File: src/rtl/hdmi_frame_dma_if.sv
// rtl/hdmi_frame_dma_if.sv - Avalon-MM read master and stream FIFO write-side bundle
interface hdmi_frame_dma_if #(
    parameter int FIFO_AW = 10
) ();
    logic [31:0]        avm_address;
    logic               avm_read;
    logic [7:0]         avm_burstcount;
    logic               avm_waitrequest;
    logic [31:0]        avm_readdata;
    logic               avm_readdatavalid;
    logic               fifo_wrreq;
    logic [23:0]        fifo_wrdata;
    logic [FIFO_AW-1:0] fifo_wrusedw;
    logic               fifo_aclr;

    modport master (
        output avm_address, avm_read, avm_burstcount,
        input  avm_waitrequest, avm_readdata, avm_readdatavalid,
        output fifo_wrreq, fifo_wrdata, fifo_aclr,
        input  fifo_wrusedw
    );

    modport slave (
        input  avm_address, avm_read, avm_burstcount,
        output avm_waitrequest, avm_readdata, avm_readdatavalid,
        input  fifo_wrreq, fifo_wrdata, fifo_aclr,
        output fifo_wrusedw
    );
endinterface

File: src/rtl/hdmi_frame_dma.sv
// rtl/hdmi_frame_dma.sv - VSync-aligned frame reader from DDR3 into the HDMI stream FIFO
module hdmi_frame_dma #(
    parameter int H_VISIBLE   = 960,
    parameter int V_VISIBLE   = 540,
    parameter int BURST_LEN   = 32,
    parameter int FIFO_DEPTH  = 1024,
    parameter int FIFO_AW     = 10,
    parameter int FIFO_MARGIN = 4
) (
    input  logic        clk,
    input  logic        reset_n,
    input  logic        start,
    input  logic        cont_en,
    input  logic        vs_toggle,
    input  logic [31:0] frame_ptr,
    output logic        busy,
    output logic        done,
    output logic        vs_miss,
    hdmi_frame_dma_if.master bus
);
    localparam logic [19:0] TOTAL_W = 20'(H_VISIBLE * V_VISIBLE);
    localparam logic [19:0] BURST_W = 20'(BURST_LEN);
    localparam logic [21:0] CREDIT  = 22'(FIFO_DEPTH - FIFO_MARGIN);

    typedef enum logic [2:0] {
        S_IDLE, S_WAIT_VS, S_FLUSH, S_ISSUE, S_DRAIN, S_DONE
    } state_t;

    state_t      state_q, state_d;
    logic [2:0]  sync_q;
    logic [31:0] base_q, base_d;
    logic [19:0] issued_q, issued_d;
    logic [19:0] outstanding_q, outstanding_d;
    logic        avm_read_q, avm_read_d;
    logic [31:0] avm_address_q, avm_address_d;
    logic [7:0]  avm_burstcount_q, avm_burstcount_d;
    logic        fifo_wrreq_q, fifo_wrreq_d;
    logic [23:0] fifo_wrdata_q, fifo_wrdata_d;
    logic        fifo_aclr_q, fifo_aclr_d;
    logic        busy_q, busy_d;
    logic        done_q, done_d;
    logic        vs_miss_q, vs_miss_d;

    logic        vs_evt;
    logic        in_xfer;
    logic        accept;
    logic        rd_take;
    logic [19:0] remain;
    logic [19:0] len;
    logic [19:0] bc_ext;
    logic [21:0] need;
    logic        unused_rd_hi;

    assign unused_rd_hi = ^bus.avm_readdata[31:24];

    assign vs_evt  = sync_q[2] ^ sync_q[1];
    assign in_xfer = (state_q == S_FLUSH) || (state_q == S_ISSUE) || (state_q == S_DRAIN);
    assign accept  = avm_read_q & ~bus.avm_waitrequest;
    assign rd_take = bus.avm_readdatavalid & in_xfer;
    assign remain  = TOTAL_W - issued_q;
    assign len     = (remain < BURST_W) ? remain : BURST_W;
    assign bc_ext  = {12'd0, avm_burstcount_q};
    // Credit: words already in the FIFO plus words still in flight plus this burst must fit.
    assign need    = 22'(bus.fifo_wrusedw) + 22'(outstanding_q) + 22'(len);

    always_comb begin
        state_d          = state_q;
        base_d           = base_q;
        issued_d         = issued_q;
        outstanding_d    = outstanding_q + (accept ? bc_ext : 20'd0) - (rd_take ? 20'd1 : 20'd0);
        avm_read_d       = avm_read_q;
        avm_address_d    = avm_address_q;
        avm_burstcount_d = avm_burstcount_q;
        fifo_wrreq_d     = rd_take;
        fifo_wrdata_d    = rd_take ? bus.avm_readdata[23:0] : fifo_wrdata_q;
        fifo_aclr_d      = 1'b0;
        done_d           = 1'b0;
        vs_miss_d        = vs_evt & in_xfer;

        case (state_q)
            S_IDLE: begin
                if (start) state_d = S_WAIT_VS;
            end
            S_WAIT_VS: begin
                if (vs_evt) begin
                    base_d        = frame_ptr;
                    issued_d      = 20'd0;
                    outstanding_d = 20'd0;
                    fifo_aclr_d   = 1'b1;
                    state_d       = S_FLUSH;
                end
            end
            S_FLUSH: begin
                state_d = S_ISSUE;
            end
            S_ISSUE: begin
                if (accept) begin
                    avm_read_d = 1'b0;
                    issued_d   = issued_q + bc_ext;
                    if (issued_q + bc_ext == TOTAL_W) state_d = S_DRAIN;
                end else if (!avm_read_q && remain != 20'd0 && need <= CREDIT) begin
                    avm_read_d       = 1'b1;
                    avm_address_d    = base_q + {10'd0, issued_q, 2'b00};
                    avm_burstcount_d = len[7:0];
                end
            end
            S_DRAIN: begin
                if (outstanding_q == 20'd0) begin
                    done_d  = 1'b1;
                    state_d = S_DONE;
                end
            end
            S_DONE: begin
                state_d = cont_en ? S_WAIT_VS : S_IDLE;
            end
            default: state_d = S_IDLE;
        endcase

        busy_d = (state_d != S_IDLE);
    end

    always_ff @(posedge clk or negedge reset_n) begin
        if (!reset_n) begin
            state_q          <= S_IDLE;
            sync_q           <= 3'b000;
            base_q           <= 32'd0;
            issued_q         <= 20'd0;
            outstanding_q    <= 20'd0;
            avm_read_q       <= 1'b0;
            avm_address_q    <= 32'd0;
            avm_burstcount_q <= 8'd0;
            fifo_wrreq_q     <= 1'b0;
            fifo_wrdata_q    <= 24'd0;
            fifo_aclr_q      <= 1'b0;
            busy_q           <= 1'b0;
            done_q           <= 1'b0;
            vs_miss_q        <= 1'b0;
        end else begin
            state_q          <= state_d;
            sync_q           <= {sync_q[1:0], vs_toggle};
            base_q           <= base_d;
            issued_q         <= issued_d;
            outstanding_q    <= outstanding_d;
            avm_read_q       <= avm_read_d;
            avm_address_q    <= avm_address_d;
            avm_burstcount_q <= avm_burstcount_d;
            fifo_wrreq_q     <= fifo_wrreq_d;
            fifo_wrdata_q    <= fifo_wrdata_d;
            fifo_aclr_q      <= fifo_aclr_d;
            busy_q           <= busy_d;
            done_q           <= done_d;
            vs_miss_q        <= vs_miss_d;
        end
    end

    assign busy               = busy_q;
    assign done               = done_q;
    assign vs_miss            = vs_miss_q;
    assign bus.avm_address    = avm_address_q;
    assign bus.avm_read       = avm_read_q;
    assign bus.avm_burstcount = avm_burstcount_q;
    assign bus.fifo_wrreq     = fifo_wrreq_q;
    assign bus.fifo_wrdata    = fifo_wrdata_q;
    assign bus.fifo_aclr      = fifo_aclr_q;
endmodule

File: src/flat_wrapper.sv
// flat-port wrapper written by rule: the top's interface ports become plain ports
module hdmi_frame_dma_flat 
#(
    parameter int H_VISIBLE   = 960,
    parameter int V_VISIBLE   = 540,
    parameter int BURST_LEN   = 32,
    parameter int FIFO_DEPTH  = 1024,
    parameter int FIFO_AW     = 10,
    parameter int FIFO_MARGIN = 4
)
  (clk, reset_n, start, cont_en, vs_toggle, frame_ptr, busy, done, vs_miss, bus_avm_address, bus_avm_read, bus_avm_burstcount, bus_avm_waitrequest, bus_avm_readdata, bus_avm_readdatavalid, bus_fifo_wrreq, bus_fifo_wrdata, bus_fifo_aclr, bus_fifo_wrusedw);
  hdmi_frame_dma_if #(.FIFO_AW(FIFO_AW)) bus_i ();
  input  logic clk;
  input  logic reset_n;
  input  logic start;
  input  logic cont_en;
  input  logic vs_toggle;
  input  logic [31:0] frame_ptr;
  output logic busy;
  output logic done;
  output logic vs_miss;
  output wire logic [$bits(bus_i.avm_address)-1:0] bus_avm_address;
  output wire logic [$bits(bus_i.avm_read)-1:0] bus_avm_read;
  output wire logic [$bits(bus_i.avm_burstcount)-1:0] bus_avm_burstcount;
  input wire logic [$bits(bus_i.avm_waitrequest)-1:0] bus_avm_waitrequest;
  input wire logic [$bits(bus_i.avm_readdata)-1:0] bus_avm_readdata;
  input wire logic [$bits(bus_i.avm_readdatavalid)-1:0] bus_avm_readdatavalid;
  output wire logic [$bits(bus_i.fifo_wrreq)-1:0] bus_fifo_wrreq;
  output wire logic [$bits(bus_i.fifo_wrdata)-1:0] bus_fifo_wrdata;
  output wire logic [$bits(bus_i.fifo_aclr)-1:0] bus_fifo_aclr;
  input wire logic [$bits(bus_i.fifo_wrusedw)-1:0] bus_fifo_wrusedw;
  assign bus_avm_address = bus_i.avm_address;
  assign bus_avm_read = bus_i.avm_read;
  assign bus_avm_burstcount = bus_i.avm_burstcount;
  assign bus_i.avm_waitrequest = bus_avm_waitrequest;
  assign bus_i.avm_readdata = bus_avm_readdata;
  assign bus_i.avm_readdatavalid = bus_avm_readdatavalid;
  assign bus_fifo_wrreq = bus_i.fifo_wrreq;
  assign bus_fifo_wrdata = bus_i.fifo_wrdata;
  assign bus_fifo_aclr = bus_i.fifo_aclr;
  assign bus_i.fifo_wrusedw = bus_fifo_wrusedw;
  hdmi_frame_dma #(.H_VISIBLE(H_VISIBLE), .V_VISIBLE(V_VISIBLE), .BURST_LEN(BURST_LEN), .FIFO_DEPTH(FIFO_DEPTH), .FIFO_AW(FIFO_AW), .FIFO_MARGIN(FIFO_MARGIN)) u_core (.clk(clk), .reset_n(reset_n), .start(start), .cont_en(cont_en), .vs_toggle(vs_toggle), .frame_ptr(frame_ptr), .busy(busy), .done(done), .vs_miss(vs_miss), .bus(bus_i));
endmodule
File: config.mk
export PLATFORM = asap7
export DESIGN_NAME = hdmi_frame_dma_flat
export DESIGN_NICKNAME = d
export VERILOG_FILES = /design/src/rtl/hdmi_frame_dma_if.sv /design/src/rtl/hdmi_frame_dma.sv /design/src/flat_wrapper.sv
export SDC_FILE = /design/constraint.sdc
export NUM_CORES = 1
export LEC_CHECK = 0
export CORE_UTILIZATION = 58
export CORNER = BC
export DETAILED_ROUTE_END_ITERATION = 7
export DONT_BUFFER_PORTS = 1
export PLACE_DENSITY = 0.79
export SYNTH_ARGS = -nofsm -noshare
export SYNTH_HDL_FRONTEND = slang
export SYNTH_SLANG_ARGS = --single-unit
File: constraint.sdc
# times in ps, capacitances in fF
create_clock -name clk -period 480 [get_ports clk]
set_clock_uncertainty 10 [all_clocks]
set_input_delay 72 -clock clk [delete_from_list [all_inputs] [get_ports clk]]
set_output_delay 72 -clock clk [all_outputs]
set_load 3 [all_outputs]
==> results_dict.tcl, run 1 <==
set metrics [dict create \
    hold_path_class "in2async" \
    grt_pass1_wl_mm 5.18 \
    synth-xor-area-share 0.116 \
    slew_headroom 0.380 \
    numCtsBuffers 17 \
    viasPerCell 7.58 \
    finalCritPeriodShare 1.00 \
    power_mw 2.21 \
    worstSetupEndpoint "u_core.bus.avm_address[28]" \
    synth_comb_area_leader "simple AND/OR/NAND/NOR gates" \
    cts_sinks 146 \
    r2r_setup_slack_ps 0.06 \
    nets 1512 \
    netlist_area_um2 165 \
    wl_m2_mm 1.18 \
    core_area_um2 282 \
    power_density_nw_per_um2 12000 \
    worstSetupPathType "reg2reg" \
    initial_core_util 0.586 \
    avgSynthCellArea_um2 0.134 \
    overflow 0 \
    leakagePower_nw 112 \
    tightestPinTransition_ps 198 \
    fillers 1368 \
    wl_per_cell_um 2.11 \
    wl_m4_um 387 \
    wl_m3_mm 1.66 \
    setup_violations 0 \
    yosys_most_used_dff "DFFASRHQNx1" \
    synth_fa_ha_area_frac 0.0277 \
    critPathMaxFanout 19 \
    crit_start "u_core.issued_q[1]" \
    r2r-end "u_core.bus.avm_address[28]" \
    ir_worst_vdd_uv 5160 \
    r2r_cells 18 \
    maxCapViolCount 0 \
    hold_ws_ps 1.40 \
    synthCells 1234 \
    syn_to_final_growth_pct 11.9 \
    maxSlewViolCount 0 \
    status "finished clean" \
    clk_latency_ps 65 \
    dieArea_um2 357 \
    boundaryPins 151 \
    die_width_um 18.9 \
    finalCriticalPeriod_ps 480 \
    grt_max_degree 144 \
    yosys_warnings 1 \
    drt-total-wl_mm 3.30 \
    clockBufferDepth 2 \
    die_y_um 18.9 \
    drt_iter0_drc 248 \
    rows 62 \
    timing_hold_violations_final 0 \
    ys_seq_elements 146 \
    htree_levels 4 \
    post-dp-hpwl_mm 2.46 \
    rsz0062_at_grt "yes" \
    gp_congestion 0.598 \
    async_flop_share 1.00 \
    drive_above_1_share 0.364 \
    synth_seq_area_share 0.335 \
    tritoncts "built" \
    reg2reg_from "u_core.issued_q[1]" \
    cts-root-buf "BUFx4" \
    required_ps 517 \
    diodes 0 \
    synth_compound_gate_area_share 0.218 \
    yosys.area_share.simple 0.230 \
    endpoint_kind "register" \
    drc 0 \
    cp.arrival_ps 517 \
    crit_path_start_kind "register" \
    dr.pass1.iters 4 \
    clk_pin_slew_worst_paths_ps 13 \
    max_freq_mhz 2080 \
    port_buffers 0 \
    synthDistinctLibCells 45 \
    num_vias 11818 \
    grtUsageTotal 0.110 \
    grt_pass1_vias 10479 \
    postRouteAntennaNets 0 \
]
[cells in the mapped netlist (5+ instances only)]
library cell    n  area share
NOR3x1         10      0.0097
FAx1            7      0.0086
AND5x1         15       0.011
OR2x2          34       0.018
XOR2x2         31       0.030
OA22x2          6      0.0053
AO32x1          6      0.0042
AND2x2         83       0.044
AO22x1          7      0.0056
AOI211x1        6      0.0064
DFFASRHQNx1   146        0.33
AO221x1         9      0.0079
AOI21x1        12      0.0085
AND3x1         46       0.024
OR4x1          45       0.028
OA21x2         84       0.052
BUFx2          63       0.028
OAI21x1        33       0.023
OAI22x1         8      0.0071
OR5x1          14      0.0099
MAJx2          24       0.019
AO21x1        110       0.058
AND4x1         25       0.015
OA211x2        20       0.014
OR3x1          35       0.019
BUFx6f          6      0.0053
NAND2x1        29       0.015
OA31x2          5      0.0066
XNOR2x2        87       0.084
BUFx3           6      0.0032
INVx1         136       0.036
NOR2x1         59       0.031
[flip-flops by register name (all words and copies together), names as in the netlist]
register,cells
u_core.base_q,32
u_core.bus.avm_address,32
u_core.bus.fifo_wrdata,24
u_core.issued_q,20
u_core.outstanding_q,20
u_core.bus.avm_burstcount,6
u_core.state_q,3
u_core.sync_q,3
u_core.bus.avm_read,1
u_core.bus.fifo_aclr,1
u_core.bus.fifo_wrreq,1
u_core.busy,1
u_core.done,1
u_core.vs_miss,1
[placed cells by master, fill, tap and decap left out, types with 10 or more instances in the layout]
| cell type | n |
|---|---|
| OA211x2 | 20 |
| MAJx2 | 24 |
| DFFASRHQNx1 | 146 |
| NOR2x1 | 59 |
| INVx1 | 135 |
| OR2x2 | 34 |
| XNOR2x2 | 87 |
| OR3x1 | 35 |
| OAI21x1 | 33 |
| OR5x1 | 14 |
| NOR3x1 | 10 |
| BUFx10 | 16 |
| OA21x2 | 84 |
| TIEHIx1 | 146 |
| BUFx2 | 32 |
| AO21x1 | 110 |
| AND3x1 | 46 |
| XOR2x2 | 31 |
| OR4x1 | 45 |
| BUFx6f | 10 |
| AOI21x1 | 12 |
| AND2x2 | 83 |
| BUFx3 | 56 |
| AND4x1 | 25 |
| NAND2x1 | 29 |
| AND5x1 | 14 |
[stage by stage]
step / util / instance area (um^2) / std cells / setup TNS (ps) / worst slack [ps]
2_1_floorplan: - / 172 / 1380 / -887 / -34.1
3_3_place_gp: 0.616 / 174 / 1477 / 0 / 2.94
3_5_place_dp: 0.616 / 174 / 1477 / 0 / 0.263
4_1_cts: 0.647 / 182 / 1541 / 0 / 0.748
5_1_grt: 0.656 / 185 / 1560 / -294 / -11.8
6_report: 0.656 / 185 / 1560 / 0 / 0.0612
[power breakdown]
part / switching, mW / internal, mW
registers: 0.0861 / 0.390
logic: 0.601 / 0.672
clock network: 0.201 / 0.264
[layer usage]
metal / global-route usage / share of wire / up-vias
M3: 0.228 / 0.50 / 757
M5: 0.0209 / 0.022 / 0
M7: 0 / 0 / -
M2: 0.255 / 0.36 / 6493
M6: 0 / 0 / 0
M1: - / - / 4492
M4: 0.0308 / 0.12 / 76
[what timing repair did]
action / 4_1_cts / 5_1_grt
setup buffers: 0 / 16
gates cloned: 0 / 3
pin swaps: 2 / 11
setup endpoints to repair: 15 / 40
hold buffers: 33 / 0
hold endpoints to repair: 172 / 0
[worst max-delay path, stage by stage (launching register included)]
cell	delay (ps)
DFFASRHQNx1	43
AND4x2	28
AND4x2	32
AOI211x1	17
AO221x2	29
OR4x1	27
OR3x1	25
FAx1	21
AND3x1	20
AND4x1	22
OR4x1	18
AND2x2	17
XNOR2x2	24
AND4x1	13
OR5x1	39
BUFx3	20
BUFx12f	15
OR5x1	31
OAI21x1	7
[final cells by class]
class                           instances  area (um^2)  share of cell area
Multi-Input combinational cell        873         97.9               0.529
Sequential cell                       146         55.3               0.299
Timing Repair Buffer                  102         9.56              0.0517
Tie cell                              148         6.47              0.0350
Inverter                              136         5.96              0.0322
Clock buffer                           21         4.24              0.0229
Tap cell                              124         3.62              0.0195
Clock inverter                         10         1.88              0.0102
[how the worst min path moves through the flow]
| stage | from | endpoint | slack [ps] | cells after the start |
|---|---|---|---|---|
| after CTS | bus_avm_readdata[10] | u_core.bus.fifo_wrdata[10] | 6 | 2 |
| after global routing | reset_n | u_core.bus.fifo_wrdata[23] | 0.5 | 1 |
| after global placement | u_core.sync_q[0] | u_core.sync_q[1] | 21 | 1 |
| after detailed placement | u_core.sync_q[0] | u_core.sync_q[1] | 22 | 1 |
| final | reset_n | u_core.bus.fifo_wrdata[23] | 1 | 1 |
| after floorplan | u_core.sync_q[0] | u_core.sync_q[1] | 21 | 1 |
[cell families (layout without fill, tap and decap cells)]
logic type                 count (synthesis)  count (layout)
other                                      2             148
adders and majority gates                 31              31
xor gates and xnor gates                 119             119
and+or+nand+nor                          401             401
DFF                                      146             146
AOI/OAI and AO/OA                        322             322
buffers and inverters                    213             269
No activity file was read; power rests on OpenSTA's default activity.
==> inputs of run 2 (changes only) <==
==> constraint.sdc (replaced) <==
# times in ps, capacitances in fF
create_clock -name clk -period 440 [get_ports clk]
set_clock_uncertainty 10 [all_clocks]
set_input_delay 88 -clock clk [delete_from_list [all_inputs] [get_ports clk]]
set_output_delay 88 -clock clk [all_outputs]
set_load 3 [all_outputs]
==> results_dict.tcl, run 2 (synthesized netlist as in run 1, its figures left out) <==
set metrics [dict create \
    ir_worst_vdd_uv 5890 \
    timing_hold_violations_final 0 \
    grt_util_m3 0.239 \
    rsz0062_at_grt "yes" \
    cts_sinks 146 \
    gr-usage-m4 0.0287 \
    worstSetupEndpoint "u_core.bus.avm_address[3]" \
    viasPerCell 7.63 \
    nets 1544 \
    r2r_cells 18 \
    drt-total-wl_mm 3.44 \
    numCtsBuffers 17 \
    rows 62 \
    grt_pass1_vias 10871 \
    max_freq_mhz 2080 \
    violations "negative setup slack" \
    crit_path_start_kind "register" \
    clockBufferDepth 2 \
    postRouteAntennaNets 0 \
    core_area_um2 282 \
    final_cell_mix "DFFASRHQNx1 (146), TIEHIx1 (146), INVx1 (134)" \
    place_inst 1548 \
    finalCritPeriodShare 1.09 \
    tritoncts "built" \
    wl_per_cell_um 2.16 \
    cts-root-buf "BUFx4" \
    setup_ws_ps -40.9 \
    initial_core_util 0.586 \
    dr.pass1.iters 4 \
    grt_pass1_wl_mm 5.41 \
    post-dp-hpwl_mm 2.58 \
    power_density_nw_per_um2 13400 \
    r2r-end "u_core.bus.avm_address[3]" \
    port_buffers 0 \
    r2r_setup_slack_ps -41 \
    status "finished, violations left" \
    dieArea_um2 357 \
    die_y_um 18.9 \
    fin_cells 1593 \
    finalSetupTns_ps -1480 \
    use_m2 0.266 \
    finalCriticalPeriod_ps 481 \
    diodes 0 \
    endpoint_kind "register" \
    grtUsageTotal 0.115 \
    cp_slowest_cell "DFFASRHQNx1" \
    setup_violations 42 \
    drc 0 \
    critPathMaxFanout 10 \
    tightestPinTransition_ps 286 \
    maxSlewViolCount 0 \
    boundaryPins 151 \
    top_usage_layer "M2" \
    syn_to_final_growth_pct 13.7 \
    worstSetupPathType "reg2reg" \
    cp.arrival_ps 520 \
    clk_pin_slew_worst_paths_ps 13 \
    cp_num_cells 18 \
    grt_max_degree 123 \
    crit_buf_inv 2 \
    hold_ws_ps 9.67 \
    required_ps 480 \
    slew_headroom 0.107 \
    reg2reg_from "u_core.issued_q[3]" \
    finalInstanceArea_um2 188 \
    drt_iter0_drc 377 \
    leakagePower_nw 117 \
    placedInstanceArea_um2 180 \
    die_width_um 18.9 \
    gp_congestion 0.608 \
    drive_above_1_share 0.379 \
    hold_path_class "in2async" \
    clk_latency_ps 65 \
    crit_start "u_core.issued_q[3]" \
    htree_levels 4 \
    num_vias 12157 \
    crit_chain "AND4x2 > AND4x2 > AOI211x1 > AO221x2 > OR4x1 > OR3x1 > FAx1 > AND3x1 > AND4x1 > OR4x1 > AND2x2 > XNOR2x2 > AND4x1 > OR5x1 > NOR3x1 > BUFx3 > BUFx6f > OA21x2" \
    final_util 0.666 \
    overflow 0 \
    critPathTopFamily "simple AND/OR/NAND/NOR gates" \
    maxCapViolCount 0 \
    critPathMaxStageDelay_ps 43 \
]
## run 2: worst min-delay path by stage
stage,from,endpoint,slack [ps],depth (start not counted)
after floorplan,u_core.sync_q[0],u_core.sync_q[1],21,1
after global placement,u_core.sync_q[0],u_core.sync_q[1],22,1
after detailed placement,u_core.sync_q[0],u_core.sync_q[1],22,1
after CTS,reset_n,u_core.bus.avm_address[22],3,0
after global routing,reset_n,u_core.bus.avm_address[20],7,0
final,reset_n,u_core.bus.avm_address[20],10,0
## run 2: layer usage
layer	wire (um)	share of wire
M7	0	0
M6	2	0.00058
M5	97	0.028
M4	401	0.12
M3	1730	0.50
M2	1210	0.35
## run 2: worst register-to-register path, stage by stage (launching register included)
cell,delay (ps)
DFFASRHQNx1,43
AND4x2,28
AND4x2,32
AOI211x1,18
AO221x2,30
OR4x1,30
OR3x1,26
FAx1,22
AND3x1,20
AND4x1,22
OR4x1,17
AND2x2,18
XNOR2x2,25
AND4x1,14
OR5x1,39
NOR3x1,20
BUFx3,17
BUFx6f,14
OA21x2,22
## run 2: what timing repair did
action | CTS | global route
endpoints found under the hold margin | 13 | 0
endpoints found under the setup margin | 43 | 45
hold buffers | 3 | 0
pin swaps | 1 | 3
gates cloned | 0 | 2
resized for setup | 4 | 9
setup buffers | 1 | 7
## run 2: layout make-up
cell class	instances	area, um^2
fill	1449	94.1
timing repair buffer	134	12.3
clock buffer	20	4.01
tap	124	3.62
multi-input combinational	873	97.8
inverter	136	5.98
sequential	146	55.3
tie	148	6.47
clock inverter	12	2.35
## run 2: through the flow
step / power [mW] / setup slack [ps]
final: 2.53 / -40.9
after global routing: 2.60 / -54.4
after detailed placement: 2.00 / -36.2
after global placement: 1.98 / -32.8
after CTS: 2.52 / -38.6
after floorplan: 1.80 / -74.0
## run 2: where the power goes
part / internal, mW / leakage, nW / switching [mW]
Sequential: 0.426 / 15.9 / 0.0744
Clock: 0.279 / 4.91 / 0.236
Combinational: 0.814 / 96.0 / 0.696
Total: 1.52 / 117 / 1.01
==> inputs of run 3 (changes only) <==
--- a/config.mk
+++ b/config.mk
@@ -7,6 +7,7 @@
 export LEC_CHECK = 0
 export CORE_UTILIZATION = 58
 export CORNER = BC
+export CTS_BUF_LIST = BUFx16f_ASAP7_75t_R
 export DETAILED_ROUTE_END_ITERATION = 7
 export DONT_BUFFER_PORTS = 1
 export PLACE_DENSITY = 0.79
==> results_dict.tcl, run 3 (synthesized netlist as in run 1, its figures left out) <==
set metrics [dict create \
    final_cell_mix "DFFASRHQNx1 (146), TIEHIx1 (146), INVx1 (135)" \
    die_width_um 18.9 \
    tightestPinTransition_ps 279 \
    required_ps 462 \
    combinationalPowerShare 0.570 \
    endpoint_kind "register" \
    leakagePower_nw 118 \
    cts_sinks 146 \
    overflow 0 \
    r2r-end "u_core.bus.avm_address[2]" \
    nets 1540 \
    dr.pass1.iters 4 \
    p_sw_mw 1.04 \
    rsz0062_at_grt "yes" \
    swShare 0.390 \
    diodes 0 \
    grtUsageTotal 0.115 \
    internal_power_mw 1.62 \
    hold_path_class "in2async" \
    grt_max_degree 147 \
    pwr-share-seq 0.188 \
    clkPwrFrac 0.242 \
    htree_levels 4 \
    post-dp-hpwl_mm 2.58 \
    ir_worst_vdd_uv 6790 \
    hold_ws_ps 12.8 \
    clk_pin_slew_worst_paths_ps 10 \
    postRouteAntennaNets 0 \
    die_y_um 18.9 \
    place_inst 1548 \
    grt_pass1_vias 10969 \
    critPathMaxFanout 20 \
    drt-total-wl_mm 3.44 \
    power_mw 2.66 \
    viasPerCell 7.64 \
    wl_m2_mm 1.21 \
    gp_congestion 0.608 \
    maxCapViolCount 0 \
    tritoncts "built" \
    wl_m3_mm 1.77 \
    maxSlewViolCount 0 \
    max_freq_mhz 2070 \
    worstSetupEndpoint "u_core.bus.avm_address[2]" \
    slew_headroom 0.127 \
    numCtsBuffers 17 \
    finalCritPeriodShare 1.10 \
    setup_ws_ps -44.0 \
    rows 62 \
    r2r_setup_slack_ps -44 \
    setup_violations 42 \
    crit_path_start_kind "register" \
    wl_per_cell_um 2.16 \
    crit_start "u_core.issued_q[0]" \
    violations "negative setup slack" \
    core_area_um2 282 \
    drc 0 \
    r2r_cells 17 \
    status "finished, violations left" \
    wl_m4_um 371 \
    grt_pass1_wl_mm 5.45 \
    finalSetupTns_ps -1518 \
    power_density_nw_per_um2 14100 \
    port_buffers 0 \
    worstSetupPathType "reg2reg" \
    fin_cells 1589 \
    final_util 0.670 \
    cp.arrival_ps 506 \
    clockBufferDepth 2 \
    boundaryPins 151 \
    timing_hold_violations_final 0 \
    syn_to_final_growth_pct 14.4 \
    drt_iter0_drc 349 \
    initial_core_util 0.586 \
    dieArea_um2 357 \
    clk_latency_ps 50 \
    drive_above_1_share 0.377 \
    num_vias 12137 \
    finalCriticalPeriod_ps 484 \
    cts-root-buf "BUFx16f" \
    reg2reg_from "u_core.issued_q[0]" \
]
[run 3: changes by cell type in the layout (fill, tap and decap cells not counted), sizes merged]
cell | previous run | this run
BUF | 154 | 147
INV | 143 | 146
[run 3: critical path, cell delays in order (launching register included)]
cell and delay [ps]:
DFFASRHQNx1 42, AND4x2 28, AND4x2 32, AOI211x1 17, AO221x2 30, OR4x1 30
OR3x1 26, FAx1 22, AND3x1 20, AND4x1 22, OR4x1 18, AND2x2 18
XNOR2x2 24, AND4x1 13, OR5x1 38, NOR3x1 19, BUFx6f 19, OA21x2 23
[run 3: layout make-up]
type | count | area (um^2)
clock buffers | 17 | 5.45
clock inverters | 15 | 2.52
fillers | 1398 | 93.0
inverters | 136 | 5.96
multi-input cells | 873 | 97.8
flip-flops and latches | 146 | 55.3
well taps | 124 | 3.62
tie cells | 148 | 6.47
repair buffers | 130 | 11.9
[run 3: worst min-delay path by stage]
| stage | startpoint | endpoint | slack, ps |
|---|---|---|---|
| floorplan | u_core.sync_q[0] | u_core.sync_q[1] | 21 |
| global placement | u_core.sync_q[0] | u_core.sync_q[1] | 22 |
| detailed placement | u_core.sync_q[0] | u_core.sync_q[1] | 22 |
| CTS | reset_n | u_core.bus.fifo_wrdata[20] | 11 |
| global route | reset_n | u_core.bus.fifo_wrdata[20] | 12 |
| finish | reset_n | u_core.bus.fifo_wrdata[20] | 13 |
[run 3: metal layers]
layer | up-vias | GRT usage | share of wire
M7 | - | 0 | 0
M1 | 4551 | - | -
M6 | 0 | 0 | 0
M3 | 772 | 0.245 | 0.51
M5 | 0 | 0.0255 | 0.026
M4 | 84 | 0.0272 | 0.11
M2 | 6730 | 0.263 | 0.35
[run 3: through the flow]
step	instance area [um^2]	worst slack (ps)
floorplan	172	-74.0
global placement	180	-32.8
detailed placement	180	-36.2
CTS	189	-38.9
global route	189	-55.5
finish	189	-44.0
[run 3: repair_timing]
action                                  4_1_cts  5_1_grt
pin swaps                                     5        3
setup buffers                                 6        3
resized for setup                             6        0
endpoints found under the setup margin       44       45
hold buffers                                  0        0
[run 3: power by group through the flow]
stage                     registers [mW]  logic (mW)  clock network (mW)
after detailed placement           0.507        1.49                   0
after global routing               0.503        1.56               0.662
after CTS                          0.499        1.50               0.647
after floorplan                    0.473        1.32                   0
after global placement             0.505        1.48                   0
final                              0.499        1.51               0.644
